===== src/rtl/switch_led_pkg.sv =====
// rtl/switch_led_pkg.sv - mode encoding and chase constants for switch_led_controller
package switch_led_pkg;

    typedef enum logic [1:0] {
        MODE_MIRROR = 2'd0,
        MODE_TOGGLE = 2'd1,
        MODE_CHASE  = 2'd2
    } mode_t;

    localparam logic [3:0] CHASE_INIT = 4'b0001;
    localparam logic       DIR_UP     = 1'b0;
    localparam logic       DIR_DOWN   = 1'b1;

    // Bit 0 is LED1; up moves the lit LED toward LED4 and wraps back to LED1.
    function automatic logic [3:0] rotate_pattern(input logic [3:0] pattern, input logic dir);
        return (dir == DIR_UP) ? {pattern[2:0], pattern[3]} : {pattern[0], pattern[3:1]};
    endfunction

endpackage


===== src/rtl/switch_led_controller_debounce.sv =====
// rtl/switch_led_controller_debounce.sv - two-flop synchronizer plus stability counter for one switch
module switch_debounce #(
    parameter int DEBOUNCE_CYCLES = 250000
) (
    input  logic i_Clk,
    input  logic i_Rst,
    input  logic i_Raw,
    output logic o_Level,
    output logic o_Press
);

    localparam int CNT_W = (DEBOUNCE_CYCLES > 1) ? $clog2(DEBOUNCE_CYCLES) : 1;
    localparam logic [CNT_W-1:0] CNT_LAST = CNT_W'(DEBOUNCE_CYCLES - 1);

    logic             raw_meta;
    logic             raw_sync;
    logic [CNT_W-1:0] count;

    always_ff @(posedge i_Clk or posedge i_Rst) begin
        if (i_Rst) begin
            raw_meta <= 1'b0;
            raw_sync <= 1'b0;
            count    <= '0;
            o_Level  <= 1'b0;
            o_Press  <= 1'b0;
        end else begin
            raw_meta <= i_Raw;
            raw_sync <= raw_meta;
            o_Press  <= 1'b0;
            if (raw_sync == o_Level) begin
                count <= '0;
            end else if (count == CNT_LAST) begin
                // Level follows only after DEBOUNCE_CYCLES consecutive disagreeing samples.
                count   <= '0;
                o_Level <= raw_sync;
                o_Press <= raw_sync;
            end else begin
                count <= count + CNT_W'(1);
            end
        end
    end

endmodule


===== src/rtl/switch_led_controller.sv =====
// rtl/switch_led_controller.sv - debounced switch mode controller driving four LEDs, optional LED_PWM_EN dimming
module switch_led_controller
    import switch_led_pkg::*;
#(
    parameter int DEBOUNCE_CYCLES = 250000,
    parameter int CHASE_CYCLES    = 6250000
`ifdef LED_PWM_EN
    ,
    parameter int PWM_BITS        = 4,
    parameter int PWM_DUTY        = 8
`endif
) (
    input  logic i_Clk,
    input  logic i_Rst,
    input  logic i_Switch_1,
    input  logic i_Switch_2,
    input  logic i_Switch_3,
    input  logic i_Switch_4,
    output logic o_LED_1,
    output logic o_LED_2,
    output logic o_LED_3,
    output logic o_LED_4
);

    localparam int CHASE_W = (CHASE_CYCLES > 1) ? $clog2(CHASE_CYCLES) : 1;
    localparam logic [CHASE_W-1:0] CHASE_LAST = CHASE_W'(CHASE_CYCLES - 1);

    logic [3:0] raw;
    logic [3:0] level;
    logic [3:0] press;
    logic       unused_level;

    assign raw          = {i_Switch_4, i_Switch_3, i_Switch_2, i_Switch_1};
    assign unused_level = level[3];

    for (genvar i = 0; i < 4; i++) begin : g_debounce
        switch_debounce #(
            .DEBOUNCE_CYCLES(DEBOUNCE_CYCLES)
        ) u_debounce (
            .i_Clk  (i_Clk),
            .i_Rst  (i_Rst),
            .i_Raw  (raw[i]),
            .o_Level(level[i]),
            .o_Press(press[i])
        );
    end

    mode_t              mode, mode_next;
    logic [2:0]         latch, latch_next;
    logic [3:0]         pattern, pattern_next;
    logic               dir, dir_next;
    logic               paused, paused_next;
    logic [CHASE_W-1:0] step_cnt, step_cnt_next;
    logic               step_tick;
    logic [3:0]         led_next;
    logic [3:0]         led_reg;

    always_ff @(posedge i_Clk or posedge i_Rst) begin
        if (i_Rst) begin
            mode <= MODE_MIRROR;
        end else begin
            mode <= mode_next;
        end
    end

    always_comb begin
        mode_next     = mode;
        latch_next    = latch;
        pattern_next  = pattern;
        dir_next      = dir;
        paused_next   = paused;
        step_cnt_next = step_cnt;
        led_next      = 4'b0000;
        step_tick     = !paused && (step_cnt == CHASE_LAST);
        // A mode advance swallows any switch 1-3 event arriving in the same cycle.
        case (mode)
            MODE_MIRROR: begin
                led_next = {1'b0, level[2:0]};
                if (press[3]) begin
                    mode_next  = MODE_TOGGLE;
                    latch_next = '0;
                end
            end
            MODE_TOGGLE: begin
                led_next = {1'b1, latch};
                if (press[3]) begin
                    mode_next     = MODE_CHASE;
                    pattern_next  = CHASE_INIT;
                    dir_next      = DIR_UP;
                    paused_next   = 1'b0;
                    step_cnt_next = '0;
                end else begin
                    latch_next = latch ^ press[2:0];
                end
            end
            MODE_CHASE: begin
                led_next = pattern;
                if (press[3]) begin
                    mode_next = MODE_MIRROR;
                end else begin
                    if (!paused) begin
                        step_cnt_next = step_tick ? '0 : step_cnt + CHASE_W'(1);
                    end
                    if (step_tick) begin
                        pattern_next = rotate_pattern(pattern, dir);
                    end
                    if (press[0]) begin
                        dir_next = ~dir;
                    end
                    if (press[1]) begin
                        paused_next = ~paused;
                    end
                end
            end
            default: begin
                mode_next = MODE_MIRROR;
            end
        endcase
    end

    always_ff @(posedge i_Clk or posedge i_Rst) begin
        if (i_Rst) begin
            latch    <= '0;
            pattern  <= '0;
            dir      <= DIR_UP;
            paused   <= 1'b0;
            step_cnt <= '0;
            led_reg  <= '0;
        end else begin
            latch    <= latch_next;
            pattern  <= pattern_next;
            dir      <= dir_next;
            paused   <= paused_next;
            step_cnt <= step_cnt_next;
            led_reg  <= led_next;
        end
    end

    logic [3:0] led_out;

`ifdef LED_PWM_EN
    logic [PWM_BITS-1:0] pwm_count;
    logic                pwm_on;

    always_ff @(posedge i_Clk or posedge i_Rst) begin
        if (i_Rst) begin
            pwm_count <= '0;
        end else begin
            pwm_count <= pwm_count + PWM_BITS'(1);
        end
    end

    assign pwm_on  = (32'(pwm_count) < 32'(PWM_DUTY));
    assign led_out = led_reg & {4{pwm_on}};
`else
    assign led_out = led_reg;
`endif

    assign o_LED_1 = led_out[0];
    assign o_LED_2 = led_out[1];
    assign o_LED_3 = led_out[2];
    assign o_LED_4 = led_out[3];

endmodule

===== config.mk =====
export PLATFORM = ihp-sg13g2
export DESIGN_NAME = switch_led_controller
export DESIGN_NICKNAME = d
export VERILOG_FILES = /design/src/rtl/switch_led_pkg.sv /design/src/rtl/switch_led_controller_debounce.sv /design/src/rtl/switch_led_controller.sv
export SDC_FILE = /design/constraint.sdc
export NUM_CORES = 1
export LEC_CHECK = 0
export BUFFER_PORTS_ARGS = -buffer_cell sg13g2_buf_2
export CORE_MARGIN = 24
export CORE_UTILIZATION = 40
export DETAILED_ROUTE_END_ITERATION = 12
export PLACE_DENSITY = 0.57
export SYNTH_ARGS = -nofsm -noshare
export SYNTH_HDL_FRONTEND = slang
export SYNTH_SLANG_ARGS = --single-unit

===== constraint.sdc =====
create_clock -name i_Clk -period 7.85 [get_ports i_Clk]
set_input_delay 1.1775 -clock i_Clk [delete_from_list [all_inputs] [get_ports i_Clk]]
set_output_delay 1.1775 -clock i_Clk [all_outputs]
set_load 0.02 [all_outputs]

==> results of run 1 <==
==> registers in the layout, summed over array words and instances (netlist names), 2 cells and up <==
register and cells:
g_debounce.u_debounce.raw_meta 4, pattern 4, g_debounce.u_debounce.count 72, g_debounce.u_debounce.o_Press 4, g_debounce.u_debounce.raw_sync 4, g_debounce.u_debounce.o_Level 4
latch 3, step_cnt 23, led_out 4, mode 2
==> stage by stage <==
stage	hold slack (ns)	std cells	area [um^2]	setup slack, ns	total power [mW]
2_1_floorplan	0.184	639	11300	4.31	0.903
3_3_place_gp	0.184	652	11300	5.30	0.906
3_5_place_dp	0.184	652	11300	5.29	0.907
4_1_cts	0.190	703	12800	5.67	1.75
5_1_grt	0.195	703	12800	5.64	1.79
6_report	0.189	703	12800	5.70	1.74
==> synth_stat cells <==
cell / instances / area (um^2)
a21oi_1: 28 / 254
buf_8: 7 / 165
and4_1: 4 / 58.1
dfrbpq_1: 126 / 6170
nor2_2: 4 / 43.5
nor2b_2: 1 / 12.7
nand2_1: 39 / 283
a22oi_1: 5 / 54.2
buf_1: 13 / 94.3
and3_1: 7 / 88.9
buf_4: 4 / 58.1
nand3_1: 33 / 299
or2_1: 6 / 54.4
nor4_1: 10 / 109
nor4_2: 4 / 87.1
nor2_1: 106 / 769
xor2_1: 44 / 639
inv_1: 27 / 147
o21ai_1: 26 / 236
nand2_2: 1 / 10.9
or4_1: 1 / 14.5
nor3_1: 16 / 145
and2_1: 11 / 99.8
nand3b_1: 2 / 25.4
a21o_1: 2 / 25.4
a21oi_2: 2 / 29.0
xnor2_1: 35 / 508
nand2b_1: 8 / 72.6
nand4_1: 30 / 327
mux2_1: 6 / 109
nor2b_1: 18 / 163
and4_2: 1 / 16.3
nor3_2: 1 / 16.3
or3_1: 3 / 38.1
buf_2: 8 / 72.6
==> worst min-delay path by stage <==
stage | from | end | slack, ns
floorplan | g_debounce[0].u_debounce.raw_meta | g_debounce[0].u_debounce.raw_sync | 0.18
global placement | g_debounce[3].u_debounce.raw_meta | g_debounce[3].u_debounce.raw_sync | 0.18
detailed placement | g_debounce[3].u_debounce.raw_meta | g_debounce[3].u_debounce.raw_sync | 0.18
CTS | g_debounce[0].u_debounce.raw_meta | g_debounce[0].u_debounce.raw_sync | 0.19
global route | g_debounce[3].u_debounce.raw_meta | g_debounce[3].u_debounce.raw_sync | 0.19
finish | g_debounce[0].u_debounce.raw_meta | g_debounce[0].u_debounce.raw_sync | 0.19
==> power by group <==
| part | switching, mW | internal (mW) |
|---|---|---|
| clock network | 0.235 | 0.604 |
| registers | 0.00412 | 0.876 |
| logic | 0.0136 | 0.00578 |
==> layout make-up <==
| class | count | share of cell area |
|---|---|---|
| clock inverter | 2 | 0.000853 |
| multi-input combinational | 454 | 0.359 |
| clock buffer | 49 | 0.118 |
| sequential | 126 | 0.484 |
| inverter | 27 | 0.0115 |
| timing repair buffer | 45 | 0.0269 |
==> cell families (layout without fill, tap and decap cells) <==
kind of cell,after synthesis,count (layout),share of synthesized area
simple gates,306,306,0.242
flops,126,126,0.546
xor+xnor,79,79,0.101
compound gates,63,63,0.0530
buf+inv,59,123,0.0475
mux,6,6,0.00964
==> per-layer routing <==
metal,GRT usage,up-vias
Metal3,0.0795,43
Metal4,0.0000925,0
Metal5,0,-
Metal1,-,2383
Metal2,0.117,1968
==> metrics.txt, run 1 <==
outcome finished with violations; failing checks max-fanout violations; Fmax achieved 465 MHz; via count 4394; 1st-pass router iterations 4; Net Count, Synth 645; most frequent cells in the layout dfrbpq_1 (126), nor2_1 (106), xor2_1 (44); register area 6170 um^2; Netlist cell types 35; count of cells resized by post-cts repair 0; Crit path max-delay family buffers and inverters; antenna viol nets, final 0; cts hold-fix bufs 0; vias per inst 6.25; Buf/Inv on CP 6; Mean Syn Cell Area 17.7 um^2; Slowest cell on crit path buf_1; reg2reg path depth 6; YS warnings 1; reg2reg setup slack 6.27 ns; Skew-Pair Late Insertion Delay 0.38 ns; n_diodes 0; total track usage 0.0482; Worst path max stage delay 0.26 ns; Synth Cell Area 11300 um^2; worst hold path stage count 0; final-stage net count 709; Max transition margin 0.820; endpoints failing hold 0; max-fanout violation count 1; Metal3 wire len 7220 um; global placer's final weighted congestion 0.447; Metal2 WL 8800 um; Most Frequent Cell on Critical Path buf_1; RR Endpoint step_cnt[18]; grt ovf 0; reg2reg start mode[1]; DP HPWL 11500 um; Starting Density 0.414; DR DRC count 0; fin util 0.468; worst-margin pin slew 0.452 ns; clk buf depth 3; largest net degree at the start of global routing 17; worst clock skew 0.0141 ns; Crit path required time 8.04 ns; Critical Path AT 2.34 ns; crit path max fanout 8; fillers 1573; WL/cell 23.0 um; #FFs+latches synth 126; core area 27300 um^2; Final Cycle Share 0.274; setup TNS 0 ns; Leak 981 nW; H-tree lvl count 5; initial drt markers 219; crit-path cells buf_2, inv_1, buf_1, buf_1, buf_1, buf_1; Worst Setup EP g_debounce[0].u_debounce.count[2]; Cell Rows 43; port buffer count 9; chip width 216 um; CTS tree built; Final Setup Violations 0; WS Path Type in -> async; final max-slew violation count 0; Die ar. 46700 um^2; vias in the first global route 4529; post-synthesis sequential area ratio 0.546; most common cell after layout, fill and taps aside dfrbpq_1; Top Metal Used Metal4; Critical Path End Type async pin; Die H 216 um; postcts setup bufs 0; max-cap violations 0; CP Depth 6; Worst IR Drop VDD 0.00184 V; cell area power density 136 nW/um^2; area occupied by multi-input gates 4590 um^2; RSZ-0062 raised after global routing false; io pins 10; synthesized instance count 639; share of cells above drive strength 1 0.102; first-pass GRT wire length 27000 um; Root Buffer buf_8; Layout Area Growth over Synthesis 13.0%; CTS sink cnt 126; hold crit path type reg -> reg; clock-pin slew on the worst setup and hold paths 0.03 ns; final wirelength 16200 um; Metal4 wire len 143 um; worst setup path start i_Rst; # Taps 0; antenna violations before repair 0; total CTS buffers 49; Worst setup SP type primary input; min Tclk post-route 2.15 ns
(Power assumes the default switching activity.)
==> inputs of run 2 (changes only) <==
--- a/config.mk
+++ b/config.mk
@@ -5,11 +5,12 @@
 export SDC_FILE = /design/constraint.sdc
 export NUM_CORES = 1
 export LEC_CHECK = 0
+export ABC_AREA = 1
 export BUFFER_PORTS_ARGS = -buffer_cell sg13g2_buf_2
 export CORE_MARGIN = 24
 export CORE_UTILIZATION = 40
 export DETAILED_ROUTE_END_ITERATION = 12
-export PLACE_DENSITY = 0.57
+export PLACE_DENSITY = 0.59
 export SYNTH_ARGS = -nofsm -noshare
 export SYNTH_HDL_FRONTEND = slang
 export SYNTH_SLANG_ARGS = --single-unit
==> constraint.sdc (replaced) <==
create_clock -name i_Clk -period 1.9 [get_ports i_Clk]
set_input_delay 0.285 -clock i_Clk [delete_from_list [all_inputs] [get_ports i_Clk]]
set_output_delay 0.285 -clock i_Clk [all_outputs]
set_load 0.02 [all_outputs]
==> run 2 against run 1 <==
  * Sequential power grew to 4.1 times the previous value
  * Via count is 2.3% higher
  * Core utilization increased by 1.6 points
  * Largest power group unchanged
  * Cell area down 2.5%
  * Die area shrank 5.0%
  * Synthesized area is 6.4% lower
  * Worst setup slack got worse by 5.5 ns
  * Clock power grew to 4.1 times the previous value
  * Critical path depth grew 4
  * Clock-buffer cell count is the same
  * First-iteration DRC count decreased by 21%
  * The flow still finishes with violations (max-fanout violations)
==> metrics.txt, run 2 <==
largest registers g_debounce.u_debounce.count x72, step_cnt x23 (unchanged); Crit path required time 2.12 ns (was 8.04 ns); antenna violations before repair 0 (unchanged); WL/cell 20.3 um (was 23.0 um); most common cell after layout, fill and taps aside dfrbpq_1 (unchanged); first-pass GRT wire length 26000 um (was 27000 um); min Tclk post-route 1.71 ns; hold_ws 0.190 ns (was 0.189 ns); Synth Cell Area 10600 um^2 (was 11300 um^2); Cell Rows 42 (was 43); final-stage net count 760 (was 709); total track usage 0.0477 (was 0.0482); Net Count, Synth 670 (was 645); Placement Cell Area 10800 um^2 (was 11300 um^2); cells taking the most area after synthesis dfrbpq_1 (58%), nor2_1 (7.5%), nor3_1 (6.9%), inv_1 (5.9%), nand2_1 (4.8%) (was dfrbpq_1 (55%), nor2_1 (6.8%), xor2_1 (5.7%), xnor2_1 (4.5%), nand4_1 (2.9%)); # Taps 0 (unchanged); total power 7.17 mW (was 1.74 mW); global placer's final weighted congestion 0.459 (was 0.447); antenna viol nets, final 0 (unchanged); Setup WS post-layout 0.189 ns (was 5.70 ns); CTS tree built (unchanged); vias in the first global route 4546 (was 4529); port buffer count 9 (unchanged); Metal4 wire len 134 um (was 143 um); chip width 211 um (was 216 um); Fmax achieved 585 MHz; worst clock skew 0.00191 ns (was 0.0141 ns); Most flops, register g_debounce.u_debounce.count (unchanged); Final Non-Filler Cells 754 (was 703); design area 12400 um^2 (was 12800 um^2); Max transition margin 0.877 (was 0.820); Root Buffer buf_8 (unchanged); Layout Area Growth over Synthesis 17.7% (was 13.0%); outcome finished with violations (unchanged); Leak 907 nW (was 981 nW); Post-synth top cells dfrbpq_1 (126), inv_1 (114), nor2_1 (109), nor3_1 (80), nand2_1 (70) (was dfrbpq_1 (126), nor2_1 (106), xor2_1 (44), nand2_1 (39), xnor2_1 (35)); Metal3 wire len 6420 um (was 7220 um); Top Metal Used Metal4 (unchanged); clock-pin slew on the worst setup and hold paths 0.02 ns (was 0.03 ns); io pins 10 (unchanged); Critical Path End Type flip-flop (was async pin); count leader, synth dfrbpq_1 (unchanged); vias per inst 5.96 (was 6.25); Final Setup Violations 0 (unchanged); CTS sink cnt 126 (unchanged); hold crit path type reg -> reg (unchanged); largest net degree at the start of global routing 17 (unchanged); final wirelength 15300 um (was 16200 um); total CTS buffers 49 (unchanged); max-fanout violation count 1 (unchanged); top cell type by total area after synthesis dfrbpq_1 (unchanged); grt ovf 0 (unchanged); Worst setup SP type flip-flop (was primary input); Die H 211 um (was 216 um); most frequent cells in the layout dfrbpq_1 (126), inv_1 (114), nor2_1 (108) (was dfrbpq_1 (126), nor2_1 (106), xor2_1 (44)); post-synthesis sequential area ratio 0.584 (was 0.546); H-tree lvl count 5 (unchanged); via count 4493 (was 4394); Place WS 0.0608 ns (was 5.29 ns); Critical Path AT 1.93 ns (was 2.34 ns); WS Path Type reg -> reg (was in -> async); share of cells above drive strength 1 0.118 (was 0.102); Mean Syn Cell Area 15.9 um^2 (was 17.7 um^2); number of flip-flops in the largest register 72 (unchanged); 1st-pass router iterations 4 (unchanged); crit path max fanout 8 (unchanged); Worst IR Drop VDD 0.00500 V (was 0.00184 V); final max-slew violation count 0 (unchanged); DR DRC count 0 (unchanged); worst-margin pin slew 0.309 ns (was 0.452 ns); Skew-Pair Late Insertion Delay 0.36 ns (was 0.38 ns); Metal2 WL 8750 um (was 8800 um); Final Cycle Share 0.900; Starting Density 0.410 (was 0.414); Die ar. 44300 um^2 (was 46700 um^2); Yosys top cell area share 0.584 (was 0.546); core area 25800 um^2 (was 27300 um^2); DP HPWL 11000 um (was 11500 um); most used flip-flop cell after synthesis dfrbpq_1 (unchanged); initial drt markers 173 (was 219); YS warnings 1 (unchanged); max-cap violations 0 (unchanged); Cells after DPL 698 (was 652); Netlist cell types 30 (was 35); synthesized instance count 664 (was 639); #FFs+latches synth 126 (unchanged); cell area power density 576 nW/um^2 (was 136 nW/um^2); endpoints failing hold 0 (unchanged); clk buf depth 3 (unchanged); failing checks max-fanout violations (unchanged); n_diodes 0 (unchanged)
run 2: changes by cell type in the layout (fill, tap and decap cells not counted), moves of 10 or more:
cell,previous run,this run
nor3_2,1,11
nand4_1,30,20
xnor2_1,35,3
nand3_1,33,20
xor2_1,44,1
nand2_1,39,70
inv_1,29,114
nor3_1,16,79
nor2b_1,18,7
run 2: power by group:
part	switching [mW]	internal (mW)	total (mW)
clock network	0.958	2.49	3.45
registers	0.00933	3.62	3.62
logic	0.0627	0.0277	0.0905
run 2: stage by stage:
step            TNS, ns   util
2_1_floorplan         0      -
5_1_grt        -0.00319  0.483
6_report              0  0.483
3_3_place_gp          0  0.421
4_1_cts               0  0.482
3_5_place_dp          0  0.421
run 2: final cells by class:
class,instances,area (um^2)
Inverter,114,624
Multi-Input combinational cell,415,3720
Timing Repair Buffer,48,410
Clock buffer,49,1500
Clock inverter,2,10.9
Sequential cell,126,6170
Fill cell,1465,13300
run 2: repair_timing:
item | in CTS | in global routing
hold buffers | 4 | 0
setup endpoints to repair | 0 | 12
endpoints found under the hold margin | 4 | 0
gates resized for setup | 0 | 3
setup buffers | 0 | 1
run 2: metal layers:
metal | GRT usage | vias to the layer above
Metal2 | 0.120 | 2024
Metal5 | 0 | -
Metal1 | - | 2440
Metal4 | 0.0000982 | 0
Metal3 | 0.0752 | 29
run 2: cell families (layout without fill, tap and decap cells):
group | Yosys count | count (layout) | share of synthesized area
buf+inv | 123 | 213 | 0.0651
xor+xnor | 4 | 4 | 0.00549
compound gates | 50 | 50 | 0.0451
simple gates | 358 | 358 | 0.295
mux | 3 | 3 | 0.00515
flops | 126 | 126 | 0.584
run 2: path summary, 6_finish.rpt:
kind,from,to,slack [ns],cells past startpoint
max,mode[0],step_cnt[11],0.19,10
min,g_debounce[3].u_debounce.raw_meta,g_debounce[3].u_debounce.raw_sync,0.19,0
max reg2reg,mode[0],step_cnt[11],0.19,10
min reg2reg,g_debounce[3].u_debounce.raw_meta,g_debounce[3].u_debounce.raw_sync,0.19,0
max in group asynchronous,i_Rst,g_debounce[1].u_debounce.count[6],1.14,5
min in group asynchronous,i_Rst,g_debounce[3].u_debounce.o_Press,0.27,3
run 2: worst max-delay path, stage by stage (launching register included):
cell and delay, ns:
dfrbpq_1 0.17, inv_1 0.04, nand2_1 0.12, inv_2 0.12, nand2_1 0.15, nor2_2 0.18
nor2_2 0.13, buf_1 0.14, inv_1 0.13, nand4_1 0.19, a221oi_1 0.18
==> inputs of run 3 (changes only) <==
--- a/config.mk
+++ b/config.mk
@@ -11,6 +11,7 @@
 export CORE_UTILIZATION = 40
 export DETAILED_ROUTE_END_ITERATION = 12
 export PLACE_DENSITY = 0.59
+export RECOVER_POWER = 50
 export SYNTH_ARGS = -nofsm -noshare
 export SYNTH_HDL_FRONTEND = slang
 export SYNTH_SLANG_ARGS = --single-unit
==> run 3 against run 2 <==
  * The run still ends with max-fanout violations unresolved
  * Sequential share of layout area about the same
  * Cell count unchanged
  * Hold slack unchanged
  * Highest routed layer unchanged
==> metrics.txt, run 3 (same netlist as run 2, synthesis figures left out) <==
Final Non-Filler Cells 754 (unchanged); CTS tree built (unchanged); hold crit path type reg -> reg (unchanged); worst hold path stage count 0 (unchanged); Metal3 wire len 6430 um (was 6420 um); RR Endpoint step_cnt[11] (unchanged); largest registers g_debounce.u_debounce.count x72, step_cnt x23 (unchanged); fin util 0.483 (about the same); Critical Path AT 1.93 ns (about the same); Max transition margin 0.877 (unchanged); failing checks max-fanout violations (unchanged); max-fanout violation count 1 (unchanged); outcome finished with violations (unchanged); worst-margin pin slew 0.309 ns (unchanged); io pins 10 (unchanged); Final Cycle Share 0.900 (unchanged); total power 7.17 mW (about the same); final wirelength 15300 um (about the same); Root Buffer buf_8 (unchanged); WL/cell 20.3 um (about the same); global placer's final weighted congestion 0.459 (unchanged); total CTS buffers 49 (unchanged); Cells after DPL 698 (unchanged); via count 4499 (was 4493); Starting Density 0.410 (unchanged); vias in the first global route 4546 (unchanged); crit path max fanout 8 (unchanged); Most flops, register g_debounce.u_debounce.count (unchanged); Metal4 wire len 134 um (unchanged); grt ovf 0 (unchanged); antenna viol nets, final 0 (unchanged); Worst setup SP type flip-flop (unchanged); final-stage net count 760 (unchanged); DR DRC count 0 (unchanged); Fmax achieved 585 MHz (unchanged); largest net degree at the start of global routing 17 (unchanged); Critical Path End Type flip-flop (unchanged); chip width 211 um (unchanged); Crit path required time 2.12 ns (about the same); max-cap violations 0 (unchanged); Layout Area Growth over Synthesis 17.7% (about the same); share of cells above drive strength 1 0.115 (was 0.118); n_diodes 0 (unchanged); reg2reg path depth 10 (unchanged); core area 25800 um^2 (unchanged); CTS sink cnt 126 (unchanged); endpoints failing hold 0 (unchanged); cell area power density 576 nW/um^2 (about the same); worst clock skew 0.00189 ns (was 0.00191 ns); port buffer count 9 (unchanged); Die H 211 um (unchanged); final max-slew violation count 0 (unchanged); Hold Path End g_debounce[3].u_debounce.raw_sync (unchanged); most frequent cells in the layout dfrbpq_1 (126), inv_1 (115), nor2_1 (108) (was dfrbpq_1 (126), inv_1 (114), nor2_1 (108)); clock-pin slew on the worst setup and hold paths 0.02 ns (about the same); reg2reg setup slack 0.19 ns (about the same); vias per inst 5.97 (was 5.96); reg2reg start mode[0] (unchanged); min-delay src g_debounce[3].u_debounce.raw_meta (unchanged); Metal2 WL 8740 um (was 8750 um); design area 12400 um^2 (about the same); fillers 1467 (was 1465); min Tclk post-route 1.71 ns (unchanged); H-tree lvl count 5 (unchanged); antenna violations before repair 0 (unchanged); Cell Rows 42 (unchanged); Place WS 0.0608 ns (unchanged); Die ar. 44300 um^2 (unchanged); setup TNS 0 ns (unchanged); Leak 907 nW (about the same); most common cell after layout, fill and taps aside dfrbpq_1 (unchanged); Placement Cell Area 10800 um^2 (unchanged); Setup WS post-layout 0.189 ns (unchanged); Final Setup Violations 0 (unchanged); initial drt markers 173 (unchanged); 1st-pass router iterations 4 (unchanged); Worst IR Drop VDD 0.00500 V (about the same); first-pass GRT wire length 26000 um (unchanged); total track usage 0.0477 (unchanged); # Taps 0 (unchanged); number of flip-flops in the largest register 72 (unchanged); WS Path Type reg -> reg (unchanged); clk buf depth 3 (unchanged); Skew-Pair Late Insertion Delay 0.36 ns (about the same); hold_ws 0.190 ns (unchanged); DP HPWL 11000 um (unchanged)
-- run 3: final cells by class --
cell class,count,area (um^2),area share
sequential,126,6170,0.496
multi-input combinational,415,3720,0.299
inverter,114,622,0.0500
clock buffer,49,1500,0.121
timing repair buffer,48,408,0.0328
clock inverter,2,10.9,0.000875
-- run 3: routing by layer --
metal,share of wire,vias to the layer above,global-route usage
Metal4,0.0088,0,0.0000982
Metal5,0,-,0
Metal1,-,2440,-
Metal2,0.57,2030,0.120
Metal3,0.42,29,0.0752
-- run 3: worst max-delay path by stage --
stage / end / slack [ns] / startpoint
after global placement: step_cnt[11] / 0.07 / mode[0]
after detailed placement: step_cnt[11] / 0.06 / mode[0]
after floorplan: dir / 0.30 / i_Rst
after CTS: step_cnt[11] / 0.05 / mode[0]
after global routing: step_cnt[11] / -0.003 / mode[0]
final: step_cnt[11] / 0.19 / mode[0]
-- run 3: timing repair --
action | CTS | global route
setup buffers | 0 | 1
endpoints found under the setup margin | 0 | 12
hold endpoints to repair | 4 | 0
gates resized for setup | 0 | 3
hold buffers | 4 | 0
-- run 3: worst max-delay path, stage by stage, from the launching register on --
cell      delay (ns)
dfrbpq_1        0.17
inv_1           0.04
nand2_1         0.12
inv_2           0.12
nand2_1         0.15
nor2_2          0.18
nor2_2          0.13
buf_1           0.14
inv_1           0.13
nand4_1         0.19
a221oi_1        0.18
-- run 3: power breakdown --
group / switching (mW) / internal (mW)
clock: 0.958 / 2.49
sequential: 0.00933 / 3.62
combinational: 0.0626 / 0.0274
